File: config.mk
export PLATFORM = ihp-sg13g2
export DESIGN_NAME = if_stage
export DESIGN_NICKNAME = d
export VERILOG_FILES = /design/src/rtl/if_stage.sv
export SDC_FILE = /design/constraint.sdc
export NUM_CORES = 1
export LEC_CHECK = 0
export BUFFER_PORTS_ARGS = -buffer_cell sg13g2_buf_2
export CAP_MARGIN = 20
export CORE_MARGIN = 25
export CORE_UTILIZATION = 40
export CTS_CLUSTER_DIAMETER = 60
export DETAILED_ROUTE_END_ITERATION = 8
export PLACE_DENSITY = 0.74
export SYNTH_ARGS = -nofsm -noshare
export SYNTH_HDL_FRONTEND = slang
export SYNTH_SLANG_ARGS = --single-unit
File: constraint.sdc
create_clock -name clk -period 1.7 [get_ports clk]
set_input_delay 0.17 -clock clk [delete_from_list [all_inputs] [get_ports clk]]
set_output_delay 0.17 -clock clk [all_outputs]
set_load 0.01 [all_outputs]
File: src/rtl/if_stage.sv
// ---------------------------------------------------------------------------
// if_stage -- instruction-fetch stage of the 5-stage RV pipeline.
//
// Owns the PC, chooses the next PC (sequential, branch redirect or hold),
// presents the PC to instruction memory and captures the returned word into
// the IF/ID pipeline register. Stall holds PC and IF/ID. A taken branch
// redirects the PC and flushes IF/ID. Fetching the exit opcode freezes fetch
// in the HALTED state until an older branch redirects it.
//
// Ports
//   clk            rising-edge clock
//   rst_n          asynchronous active-low reset
//   stall          hold PC, IF/ID and fetch_count this cycle
//   branch_taken   redirect to branch_target and flush IF/ID
//   branch_target  redirect PC (low two bits are forced to zero)
//   imem_addr      instruction-memory address (= pc, combinational)
//   imem_rdata     instruction word for imem_addr, same cycle
//   if_id_pc       PC of the instruction held in IF/ID
//   if_id_instr    instruction held in IF/ID
//   if_id_valid    IF/ID holds a real (non-bubble) instruction
//   halted         registered, high while fetch is frozen
//   fetch_count    saturating count of instructions accepted into IF/ID
// ---------------------------------------------------------------------------
module if_stage #(
  parameter logic [31:0] RESET_PC    = 32'h0000_0000,
  parameter logic [31:0] NOP_INSTR   = 32'h0000_0013,
  parameter logic [6:0]  HALT_OPCODE = 7'b1111111,
  parameter int          CNT_W       = 16
) (
  input  logic             clk,
  input  logic             rst_n,
  input  logic             stall,
  input  logic             branch_taken,
  input  logic [31:0]      branch_target,
  output logic [31:0]      imem_addr,
  input  logic [31:0]      imem_rdata,
  output logic [31:0]      if_id_pc,
  output logic [31:0]      if_id_instr,
  output logic             if_id_valid,
  output logic             halted,
  output logic [CNT_W-1:0] fetch_count
);

  typedef enum logic {RUN, HALTED} state_t;

  state_t           state;
  logic [31:0]      pc_p0;
  logic [31:0]      pc_p1;
  logic [31:0]      instr_p1;
  logic             vld_p1;
  logic             halted_q;
  logic [CNT_W-1:0] cnt_q;
  logic [31:0]      target_aligned;
  logic             is_exit;

  // Count of accepted fetches sticks at all-ones instead of wrapping.
  function automatic logic [CNT_W-1:0] sat_inc(input logic [CNT_W-1:0] c);
    if (&c) return c;
    return c + {{(CNT_W-1){1'b0}}, 1'b1};
  endfunction

  assign target_aligned = {branch_target[31:2], 2'b00};
  assign is_exit        = (imem_rdata[6:0] == HALT_OPCODE);

  // ---- IF: PC drives instruction memory directly ----
  assign imem_addr = pc_p0;

  always_ff @(posedge clk or negedge rst_n) begin
    if (!rst_n) begin
      state    <= RUN;
      halted_q <= 1'b0;
      pc_p0    <= RESET_PC;
      pc_p1    <= 32'h0000_0000;
      instr_p1 <= NOP_INSTR;
      vld_p1   <= 1'b0;
      cnt_q    <= '0;
    end else begin
      case (state)
        RUN: begin
          if (branch_taken) begin
            // Flush beats stall: the fetched word is on the wrong path.
            pc_p0    <= target_aligned;
            pc_p1    <= 32'h0000_0000;
            instr_p1 <= NOP_INSTR;
            vld_p1   <= 1'b0;
          end else if (!stall) begin
            pc_p1    <= pc_p0;
            instr_p1 <= imem_rdata;
            vld_p1   <= 1'b1;
            cnt_q    <= sat_inc(cnt_q);
            if (is_exit) begin
              // Exit word is delivered downstream; PC parks on it.
              state    <= HALTED;
              halted_q <= 1'b1;
            end else begin
              pc_p0 <= pc_p0 + 32'd4;
            end
          end
        end
        HALTED: begin
          if (branch_taken) begin
            // An older branch still in flight squashes the exit.
            state    <= RUN;
            halted_q <= 1'b0;
            pc_p0    <= target_aligned;
            pc_p1    <= 32'h0000_0000;
            instr_p1 <= NOP_INSTR;
            vld_p1   <= 1'b0;
          end else if (!stall) begin
            pc_p1    <= 32'h0000_0000;
            instr_p1 <= NOP_INSTR;
            vld_p1   <= 1'b0;
          end
        end
        default: begin
          state    <= RUN;
          halted_q <= 1'b0;
        end
      endcase
    end
  end

  // ---- IF/ID register outputs ----
  assign if_id_pc    = pc_p1;
  assign if_id_instr = instr_p1;
  assign if_id_valid = vld_p1;
  assign halted      = halted_q;
  assign fetch_count = cnt_q;

endmodule

==> results of run 1 <==
## per-layer routing
layer	track usage, %	vias up
Metal1	-	2394
Metal2	19.5	2226
Metal3	12.2	115
Metal4	0	0
Metal5	0	-
## power breakdown
part           internal (uW)  switching [uW]  total [uW]
Clock                   1410             722        2130
Sequential              3820             161        3980
Combinational            309             381         690
## placed cells by master (no fill, tap or decap), types with 6 or more instances in the layout
master / n
or2_1: 6
inv_1: 81
and3_1: 9
and2_1: 8
buf_16: 16
nand4_1: 19
dfrbpq_1: 111
nand3_1: 16
a22oi_1: 76
o21ai_1: 36
a221oi_1: 7
nand2b_1: 6
buf_2: 185
xnor2_1: 9
a21oi_1: 14
buf_1: 61
a21o_1: 11
nand2_1: 27
nor2_1: 31
## cell type report
type                       instances  area, um^2
inverter                          80         435
tie                                4        29.0
sequential                       111        5440
fill                            1265       10400
multi-input combinational        301        3060
clock inverter                     1        5.44
timing repair buffer             251        2220
clock buffer                      17         749
## what timing repair did
item | CTS | global route
hold buffers | 2 | 0
resized for setup | 0 | 0
setup endpoints to repair | 0 | 1
endpoints found under the hold margin | 2 | 0
setup buffers | 0 | 4
## cell families (layout without fill, tap and decap cells)
kind of cell | count (synthesis) | count (layout) | synth area share (%)
AOI/OAI and AO/OA | 145 | 145 | 16.5
xor gates and xnor gates | 13 | 13 | 2.03
buffers and inverters | 119 | 349 | 8.41
DFF | 111 | 111 | 58.6
muxes | 3 | 3 | 0.587
other | 1 | 4 | 0.0782
and+or+nand+nor | 140 | 140 | 13.8
## stage by stage
stage          hold slack, ns  worst slack (ns)  instance area [um^2]  cells
6_report               0.0279             0.224                 11900    765
5_1_grt               0.00448            0.0106                 11900    765
4_1_cts                0.0175            0.0892                 11900    761
3_5_place_dp            0.280             0.148                 11100    741
3_3_place_gp            0.274             0.222                 11100    741
2_1_floorplan           0.251             0.334                  9300    535
## sequential cells by signal, summed over array words and instances, names as in the netlist
| register | count |
|---|---|
| state | 1 |
| imem_addr | 30 |
| if_id_valid | 1 |
| if_id_pc | 30 |
| halted | 1 |
| fetch_count | 16 |
| if_id_instr | 32 |
## path summary, 6_finish.rpt
check	endpoint	start	slack [ns]	depth (start not counted)
setup / recovery	imem_addr[17]$_DFFE_PN0P_	imem_addr[6]$_DFFE_PN0P_	0.22	6
hold / removal	if_id_instr[4]$_DFFE_PN1P_	imem_rdata[4]	0.03	2
setup reg to reg	imem_addr[17]$_DFFE_PN0P_	imem_addr[6]$_DFFE_PN0P_	0.22	6
hold reg to reg	fetch_count[3]$_DFFE_PN0P_	fetch_count[3]$_DFFE_PN0P_	0.29	1
max in group asynchronous	if_id_pc[16]$_DFFE_PN0P_	rst_n	1.00	3
min in group asynchronous	imem_addr[20]$_DFFE_PN0P_	rst_n	0.15	1
==> impl_metrics.tcl, run 1 <==
set metrics [dict create \
    status "finished, violations left" \
    violations "max-fanout violations" \
    first_pass_iters 4 \
    rows 39 \
    grt_max_degree 17 \
    clk_pin_slew_ns 0.03 \
    die_area_mm2 0.0409 \
    via_count 4735 \
    slew_headroom_pct 83.9 \
    cts_tree "done" \
    power.density_mw_per_mm2 570 \
    synth_top_cell_area_share_pct 58.6 \
    drt-total-wl_mm 24.0 \
    yosys-top-cells-count "dfrbpq_1 (111), inv_1 (80), a22oi_1 (76)" \
    ys_ff_latch 111 \
    die_w_um 202 \
    maxCapViolations 0 \
    nets 834 \
    fin_util_pct 53.4 \
    gr-usage-all-layers_pct 7.73 \
    cts.path.max_buffers 2 \
    synth_ff_type "dfrbpq_1" \
    n_antenna_cell 0 \
    wl_metal3_mm 10.8 \
    synthTopCellsByArea "dfrbpq_1 (59%), a22oi_1 (8.9%), inv_1 (4.7%)" \
    syn_area_per_cell_um2 17.4 \
    cts_sinks 111 \
    start_kind "flip-flop" \
    syn2layout_area_growth_pct 28.5 \
    ys_types 32 \
    hpwl_mm 19.4 \
    ir_worst_vdd_mv 9.42 \
    cts_max_level 4 \
    finalPower_uw 6800 \
    start_util_pct 41.5 \
    synth.most_common_cell "dfrbpq_1" \
    crit_type "reg2reg" \
    core_mm2 0.0224 \
    highest_layer "Metal4" \
    numCtsBuffers 17 \
    worst_ep_arrival_time_ns 1.64 \
    cellLeakagePower_uw 0.725 \
    rsz0062_at_grt "no" \
    drv_fanout 1 \
    routabilityCongestion 0.564 \
    min_period_over_period_pct 86.8 \
    path_delay_family "simple AND/OR/NAND/NOR gates" \
    postRouteAntennaNets 0 \
    drt-metal2-wl_mm 12.4 \
    worst_pin_slew_ns 0.404 \
    overflow 0 \
    cp_num_buf_inv 1 \
    synth.largest_area_cell "dfrbpq_1" \
    synth_area_mm2 0.00928 \
    die_y_um 202 \
    min_path_type "in2reg" \
    crit_path_frequent_cell "nand4_1" \
    viasPerCell 6.19 \
    wl_metal4_um 719 \
    required_ns 1.86 \
    clock_latency_ns 0.30 \
    cp-end-kind "flip-flop" \
    skew_ns 0.00592 \
    slowest_stage "nor4_1" \
    cp_max_fo 7 \
    antenna_found_initial 0 \
    cts_root_buf "buf_8" \
    synth_cells 532 \
    grt_pass1_vias 4862 \
    wl_per_cell_um 31.3 \
    drtIter0Drc 337 \
    finalHoldViolCount 0 \
    layout-drive-gt1-share_pct 27.2 \
    setup_viol 0 \
    drv_slew 0 \
    grt_pass1_wl_mm 36.0 \
    setup_tns_ns 0 \
    port_buffers 175 \
    fmax_ghz 0.678 \
    ios 182 \
    ys_warn_count 1 \
    drc 0 \
    taps 0 \
    cp_slowest_stage_delay_ns 0.32 \
    period_needed_ns 1.48 \
    seq_area_frac_synth_pct 58.6 \
    worstPathCellList "nand4_1 > buf_1 > nor4_1 > nand4_1 > o21ai_1 > a221oi_1" \
]
Power figures use the tool's default switching activity.
==> inputs of run 2 (changes only) <==
- RECOVER_POWER: default -> 100
==> impl_metrics.tcl, run 2 (synthesis results as in run 1) <==
set metrics [dict create \
    status "finished, violations left" \
    violations "max-fanout violations" \
    syn2layout_area_growth_pct 25.8 \
    maxCapViolations 0 \
    cellLeakagePower_uw 0.724 \
    crit_type "reg2reg" \
    cp-end-kind "flip-flop" \
    cts_sinks 111 \
    grt_pass1_vias 4862 \
    stdcell_count 765 \
    setup_tns_ns 0 \
    start_util_pct 41.5 \
    seq_area_mm2 0.00544 \
    cts_resized 0 \
    wl_per_cell_um 31.2 \
    reg2reg_slack_ns 0.15 \
    postRouteAntennaNets 0 \
    skew_ns 0.00990 \
    final_cell_mix "buf_1 (181), dfrbpq_1 (111), inv_1 (81)" \
    die_area_mm2 0.0409 \
    multi_input_area_mm2 0.00304 \
    first_pass_iters 4 \
    start_kind "flip-flop" \
    die_y_um 202 \
    core_mm2 0.0224 \
    nFillCells 1327 \
    taps 0 \
    period_needed_ns 1.55 \
    final_common_cell "buf_1" \
    slew_headroom_pct 83.8 \
    die_w_um 202 \
    dp.cells 741 \
    min_to "if_id_instr[4]$_DFFE_PN1P_" \
    finalHoldViolCount 0 \
    clock_latency_ns 0.30 \
    cp_max_fo 6 \
    nets 834 \
    hp-start "imem_rdata[4]" \
    n_antenna_cell 0 \
    cts_max_level 4 \
    hpwl_mm 19.4 \
    rows 39 \
    layout-drive-gt1-share_pct 11.2 \
    largest_register_ffs 32 \
    worst_ep_arrival_time_ns 1.72 \
    cts_root_buf "buf_8" \
    cts_tree "done" \
    ir_worst_vdd_mv 9.48 \
    gr-usage-all-layers_pct 7.73 \
    worst_r2r_path_depth 7 \
    via_count 4790 \
    viasPerCell 6.26 \
    power.density_mw_per_mm2 578 \
    min_path_type "in2reg" \
    routabilityCongestion 0.564 \
    drc 0 \
    port_buffers 175 \
    grt_pass1_wl_mm 36.0 \
    cts.path.max_buffers 2 \
    drt-total-wl_mm 23.8 \
    drv_slew 0 \
    numCtsBuffers 17 \
    fmax_ghz 0.644 \
    ios 182 \
    antenna_found_initial 0 \
    crit-reg2reg-launch "imem_addr[8]$_DFFE_PN0P_" \
    drv_fanout 1 \
    drtIter0Drc 349 \
    clk_pin_slew_ns 0.03 \
    rr_endpoint "imem_addr[27]$_DFFE_PN0P_" \
    grt_max_degree 17 \
    rsz0062_at_grt "no" \
    whs_path_depth 2 \
    worst_pin_slew_ns 0.405 \
    required_ns 1.87 \
    min_period_over_period_pct 91.3 \
    overflow 0 \
    setup_viol 0 \
]
==> run 2: cell types whose count changed in the layout (fill, tap and decap cells not counted) <==
| cell | delta |
|---|---|
| a21oi_2 | -1 |
| a21oi_1 | +1 |
| buf_8 | -1 |
| buf_4 | -1 |
| buf_2 | -118 |
| nor4_1 | +1 |
| nor4_2 | -1 |
| buf_1 | +120 |
==> run 2: power by group <==
part	switching, uW	internal (uW)	total [uW]
sequential	158	3820	3980
clock	726	1410	2140
combinational	379	257	636
==> run 2: stage by stage <==
| stage | total power [uW] | hold slack, ns | area, um^2 | setup WS (ns) | util [%] |
|---|---|---|---|---|---|
| after CTS | 6860 | 0.0175 | 11900 | 0.0892 | 53.2 |
| after global routing | 6980 | 0.00448 | 11700 | 0.0126 | 52.2 |
| after global placement | 4680 | 0.274 | 11100 | 0.222 | 49.7 |
| after detailed placement | 4710 | 0.280 | 11100 | 0.148 | 49.7 |
| final | 6750 | 0.0286 | 11700 | 0.147 | 52.2 |
| after floorplan | 4290 | 0.251 | 9300 | 0.334 | - |
==> run 2: critical path, stage by stage, from the launching register on <==
cell      delay (ns)
dfrbpq_1        0.22
nand4_1         0.24
or2_1           0.18
nor4_1          0.17
buf_1           0.17
buf_1           0.17
nand4_1         0.16
a22oi_1         0.11
==> run 2: worst max path at each step <==
| stage | from | to | slack, ns |
|---|---|---|---|
| after floorplan | imem_addr[3]$_DFFE_PN0P_ | imem_addr[31]$_DFFE_PN0P_ | 0.33 |
| after global placement | imem_addr[8]$_DFFE_PN0P_ | imem_addr[27]$_DFFE_PN0P_ | 0.22 |
| after detailed placement | imem_addr[15]$_DFFE_PN0P_ | imem_addr[27]$_DFFE_PN0P_ | 0.15 |
| after CTS | imem_addr[16]$_DFFE_PN0P_ | imem_addr[27]$_DFFE_PN0P_ | 0.09 |
| after global routing | imem_addr[5]$_DFFE_PN0P_ | imem_addr[27]$_DFFE_PN0P_ | 0.01 |
| final | imem_addr[8]$_DFFE_PN0P_ | imem_addr[27]$_DFFE_PN0P_ | 0.15 |
==> run 2: final cells by class <==
type                            instances  area share (%)
Tie cell                                4           0.249
Inverter                               80            3.73
Multi-Input combinational cell        301            26.0
Sequential cell                       111            46.6
Clock inverter                          1          0.0466
Clock buffer                           17            6.42
Timing Repair Buffer                  251            16.9
==> run 2: timing repair <==
| action | 4_1_cts | 5_1_grt |
|---|---|---|
| hold buffers | 2 | 0 |
| setup buffers | 0 | 4 |
| setup endpoints to repair | 0 | 1 |
| hold endpoints to repair | 2 | 0 |
==> run 2: layer usage <==
metal / wire, um / vias up / track usage (%)
Metal5: 0 / - / 0
Metal4: 726 / 0 / 0
Metal1: - / 2393 / -
Metal2: 12300 / 2289 / 19.5
Metal3: 10900 / 108 / 12.2
==> inputs of run 3 (changes only) <==
- PLACE_DENSITY: 0.74 -> 0.76
- clock period: 1.7 -> 1.28 ns (I/O delays scaled with it)
==> impl_metrics.tcl, run 3 (synthesis results as in run 1) <==
set metrics [dict create \
    status "finished, violations left" \
    violations "max-fanout violations, negative setup slack" \
    slowest_stage "dfrbpq_2" \
    slew_headroom_pct 90.3 \
    die_y_um 202 \
    core_mm2 0.0224 \
    min_path_type "in2reg" \
    pre_cts_ws_ns -0.0176 \
    required_ns 1.43 \
    taps 0 \
    placed_area_mm2 0.0115 \
    multi_input_area_mm2 0.00310 \
    power.density_mw_per_mm2 743 \
    drv_fanout 1 \
    grt_max_degree 17 \
    nFillCells 1257 \
    start_kind "flip-flop" \
    whs_path_depth 3 \
    crit-reg2reg-launch "imem_addr[3]$_DFFE_PN0P_" \
    wl_per_cell_um 29.8 \
    largest_register_ffs 32 \
    worst_pin_slew_ns 0.244 \
    worst_ep_arrival_time_ns 1.46 \
    antenna_found_initial 0 \
    cp_slowest_stage_delay_ns 0.18 \
    cts_sinks 111 \
    grt_pass1_wl_mm 36.8 \
    via_count 4996 \
    numCtsBuffers 17 \
    nets 887 \
    path_delay_family "simple AND/OR/NAND/NOR gates" \
    postRouteAntennaNets 0 \
    timing.hold.ws_ns 0.0251 \
    drc 0 \
    seq_area_mm2 0.00545 \
    ios 182 \
    setup_viol 5 \
    hp-start "imem_rdata[29]" \
    cp-end-kind "flip-flop" \
    die_w_um 202 \
    hpwl_mm 20.0 \
    layout-drive-gt1-share_pct 15.1 \
    cts_max_level 4 \
    viasPerCell 6.00 \
    rsz0062_at_grt "yes" \
    gr-usage-all-layers_pct 7.86 \
    final_common_cell "buf_1" \
    cts_tree "done" \
    overflow 0 \
    worst_r2r_path_depth 7 \
    rr_endpoint "imem_addr[29]$_DFFE_PN0P_" \
    min_period_over_period_pct 102 \
    first_pass_iters 4 \
    finalHoldViolCount 0 \
    clock_latency_ns 0.30 \
    drtIter0Drc 314 \
    maxCapViolations 0 \
    n_antenna_cell 0 \
    fmax_ghz 0.769 \
    cellLeakagePower_uw 0.695 \
    final_cell_mix "buf_1 (211), dfrbpq_1 (105), buf_2 (86)" \
    grt_pass1_vias 5093 \
    crit_type "reg2reg" \
    ir_worst_vdd_mv 11.9 \
    drt-total-wl_mm 24.8 \
    routabilityCongestion 0.577 \
    cts.path.max_buffers 2 \
    skew_ns 0.0118 \
    worstPathCellList "nand4_1 > buf_2 > or2_1 > nor4_2 > buf_2 > nand3_1 > a221oi_1" \
    syn2layout_area_growth_pct 34.1 \
    setup_ws_ns -0.0204 \
    cp_max_fo 8 \
    port_buffers 175 \
    reg2reg_slack_ns -0.02 \
    drv_slew 0 \
    stdcell_area_mm2 0.0124 \
    die_area_mm2 0.0409 \
    rows 39 \
    cp_num_buf_inv 2 \
    period_needed_ns 1.30 \
    start_util_pct 41.5 \
    crit_path_frequent_cell "buf_2" \
    min_to "if_id_instr[29]$_DFFE_PN0P_" \
    cts_root_buf "buf_8" \
    clk_pin_slew_ns 0.03 \
]
run 3: timing repair:
action / CTS / global route
pin swaps: 1 / 8
endpoints found under the setup margin: 2 / 69
hold buffers: 10 / 3
hold endpoints to repair: 10 / 3
setup buffers: 2 / 3
resized for setup: 1 / 15
run 3: layout make-up:
type	count	share of cell area, %
tie	4	0.233
timing repair buffer	304	20.8
sequential	111	43.8
inverter	80	3.50
clock buffer	31	6.84
multi-input combinational	301	24.9
clock inverter	1	0.0437
run 3: stage by stage:
step / instances / utilization (%) / total power (uW) / TNS (ns)
floorplan: 535 / - / 5700 / 0
global placement: 782 / 51.4 / 6290 / 0
detailed placement: 783 / 51.4 / 6340 / -0.0176
CTS: 827 / 56.0 / 9370 / -0.00710
global route: 832 / 55.7 / 9570 / -0.594
finish: 832 / 55.7 / 9250 / -0.0551
run 3: worst max-delay path by stage:
stage | startpoint | slack (ns) | cells past startpoint | endpoint
6_report | imem_addr[3]$_DFFE_PN0P_ | -0.02 | 7 | imem_addr[29]$_DFFE_PN0P_
5_1_grt | imem_addr[3]$_DFFE_PN0P_ | -0.09 | 7 | imem_addr[28]$_DFFE_PN0P_
4_1_cts | imem_addr[3]$_DFFE_PN0P_ | -0.007 | 7 | imem_addr[29]$_DFFE_PN0P_
3_5_place_dp | imem_addr[7]$_DFFE_PN0P_ | -0.02 | 7 | imem_addr[29]$_DFFE_PN0P_
3_3_place_gp | imem_addr[7]$_DFFE_PN0P_ | 0.02 | 7 | imem_addr[31]$_DFFE_PN0P_
2_1_floorplan | imem_addr[2]$_DFFE_PN0P_ | 0.006 | 8 | imem_addr[29]$_DFFE_PN0P_
run 3: worst reg2reg max path, stage by stage, from the launching register on:
cell      delay [ns]
dfrbpq_2        0.18
nand4_1         0.16
buf_2           0.13
or2_1           0.13
nor4_2          0.14
buf_2           0.16
nand3_1         0.12
a221oi_1        0.15
run 3: where the power goes:
part / switching, uW / internal (uW)
clock: 1000 / 2000
combinational: 616 / 421
sequential: 139 / 5080
total: 1760 / 7500
run 3: routing by layer:
layer	track usage (%)	vias to the layer above	wire [um]
Metal5	0	-	0
Metal4	0.380	0	946
Metal3	12.3	127	10900
Metal2	19.6	2352	13000
Metal1	-	2517	-
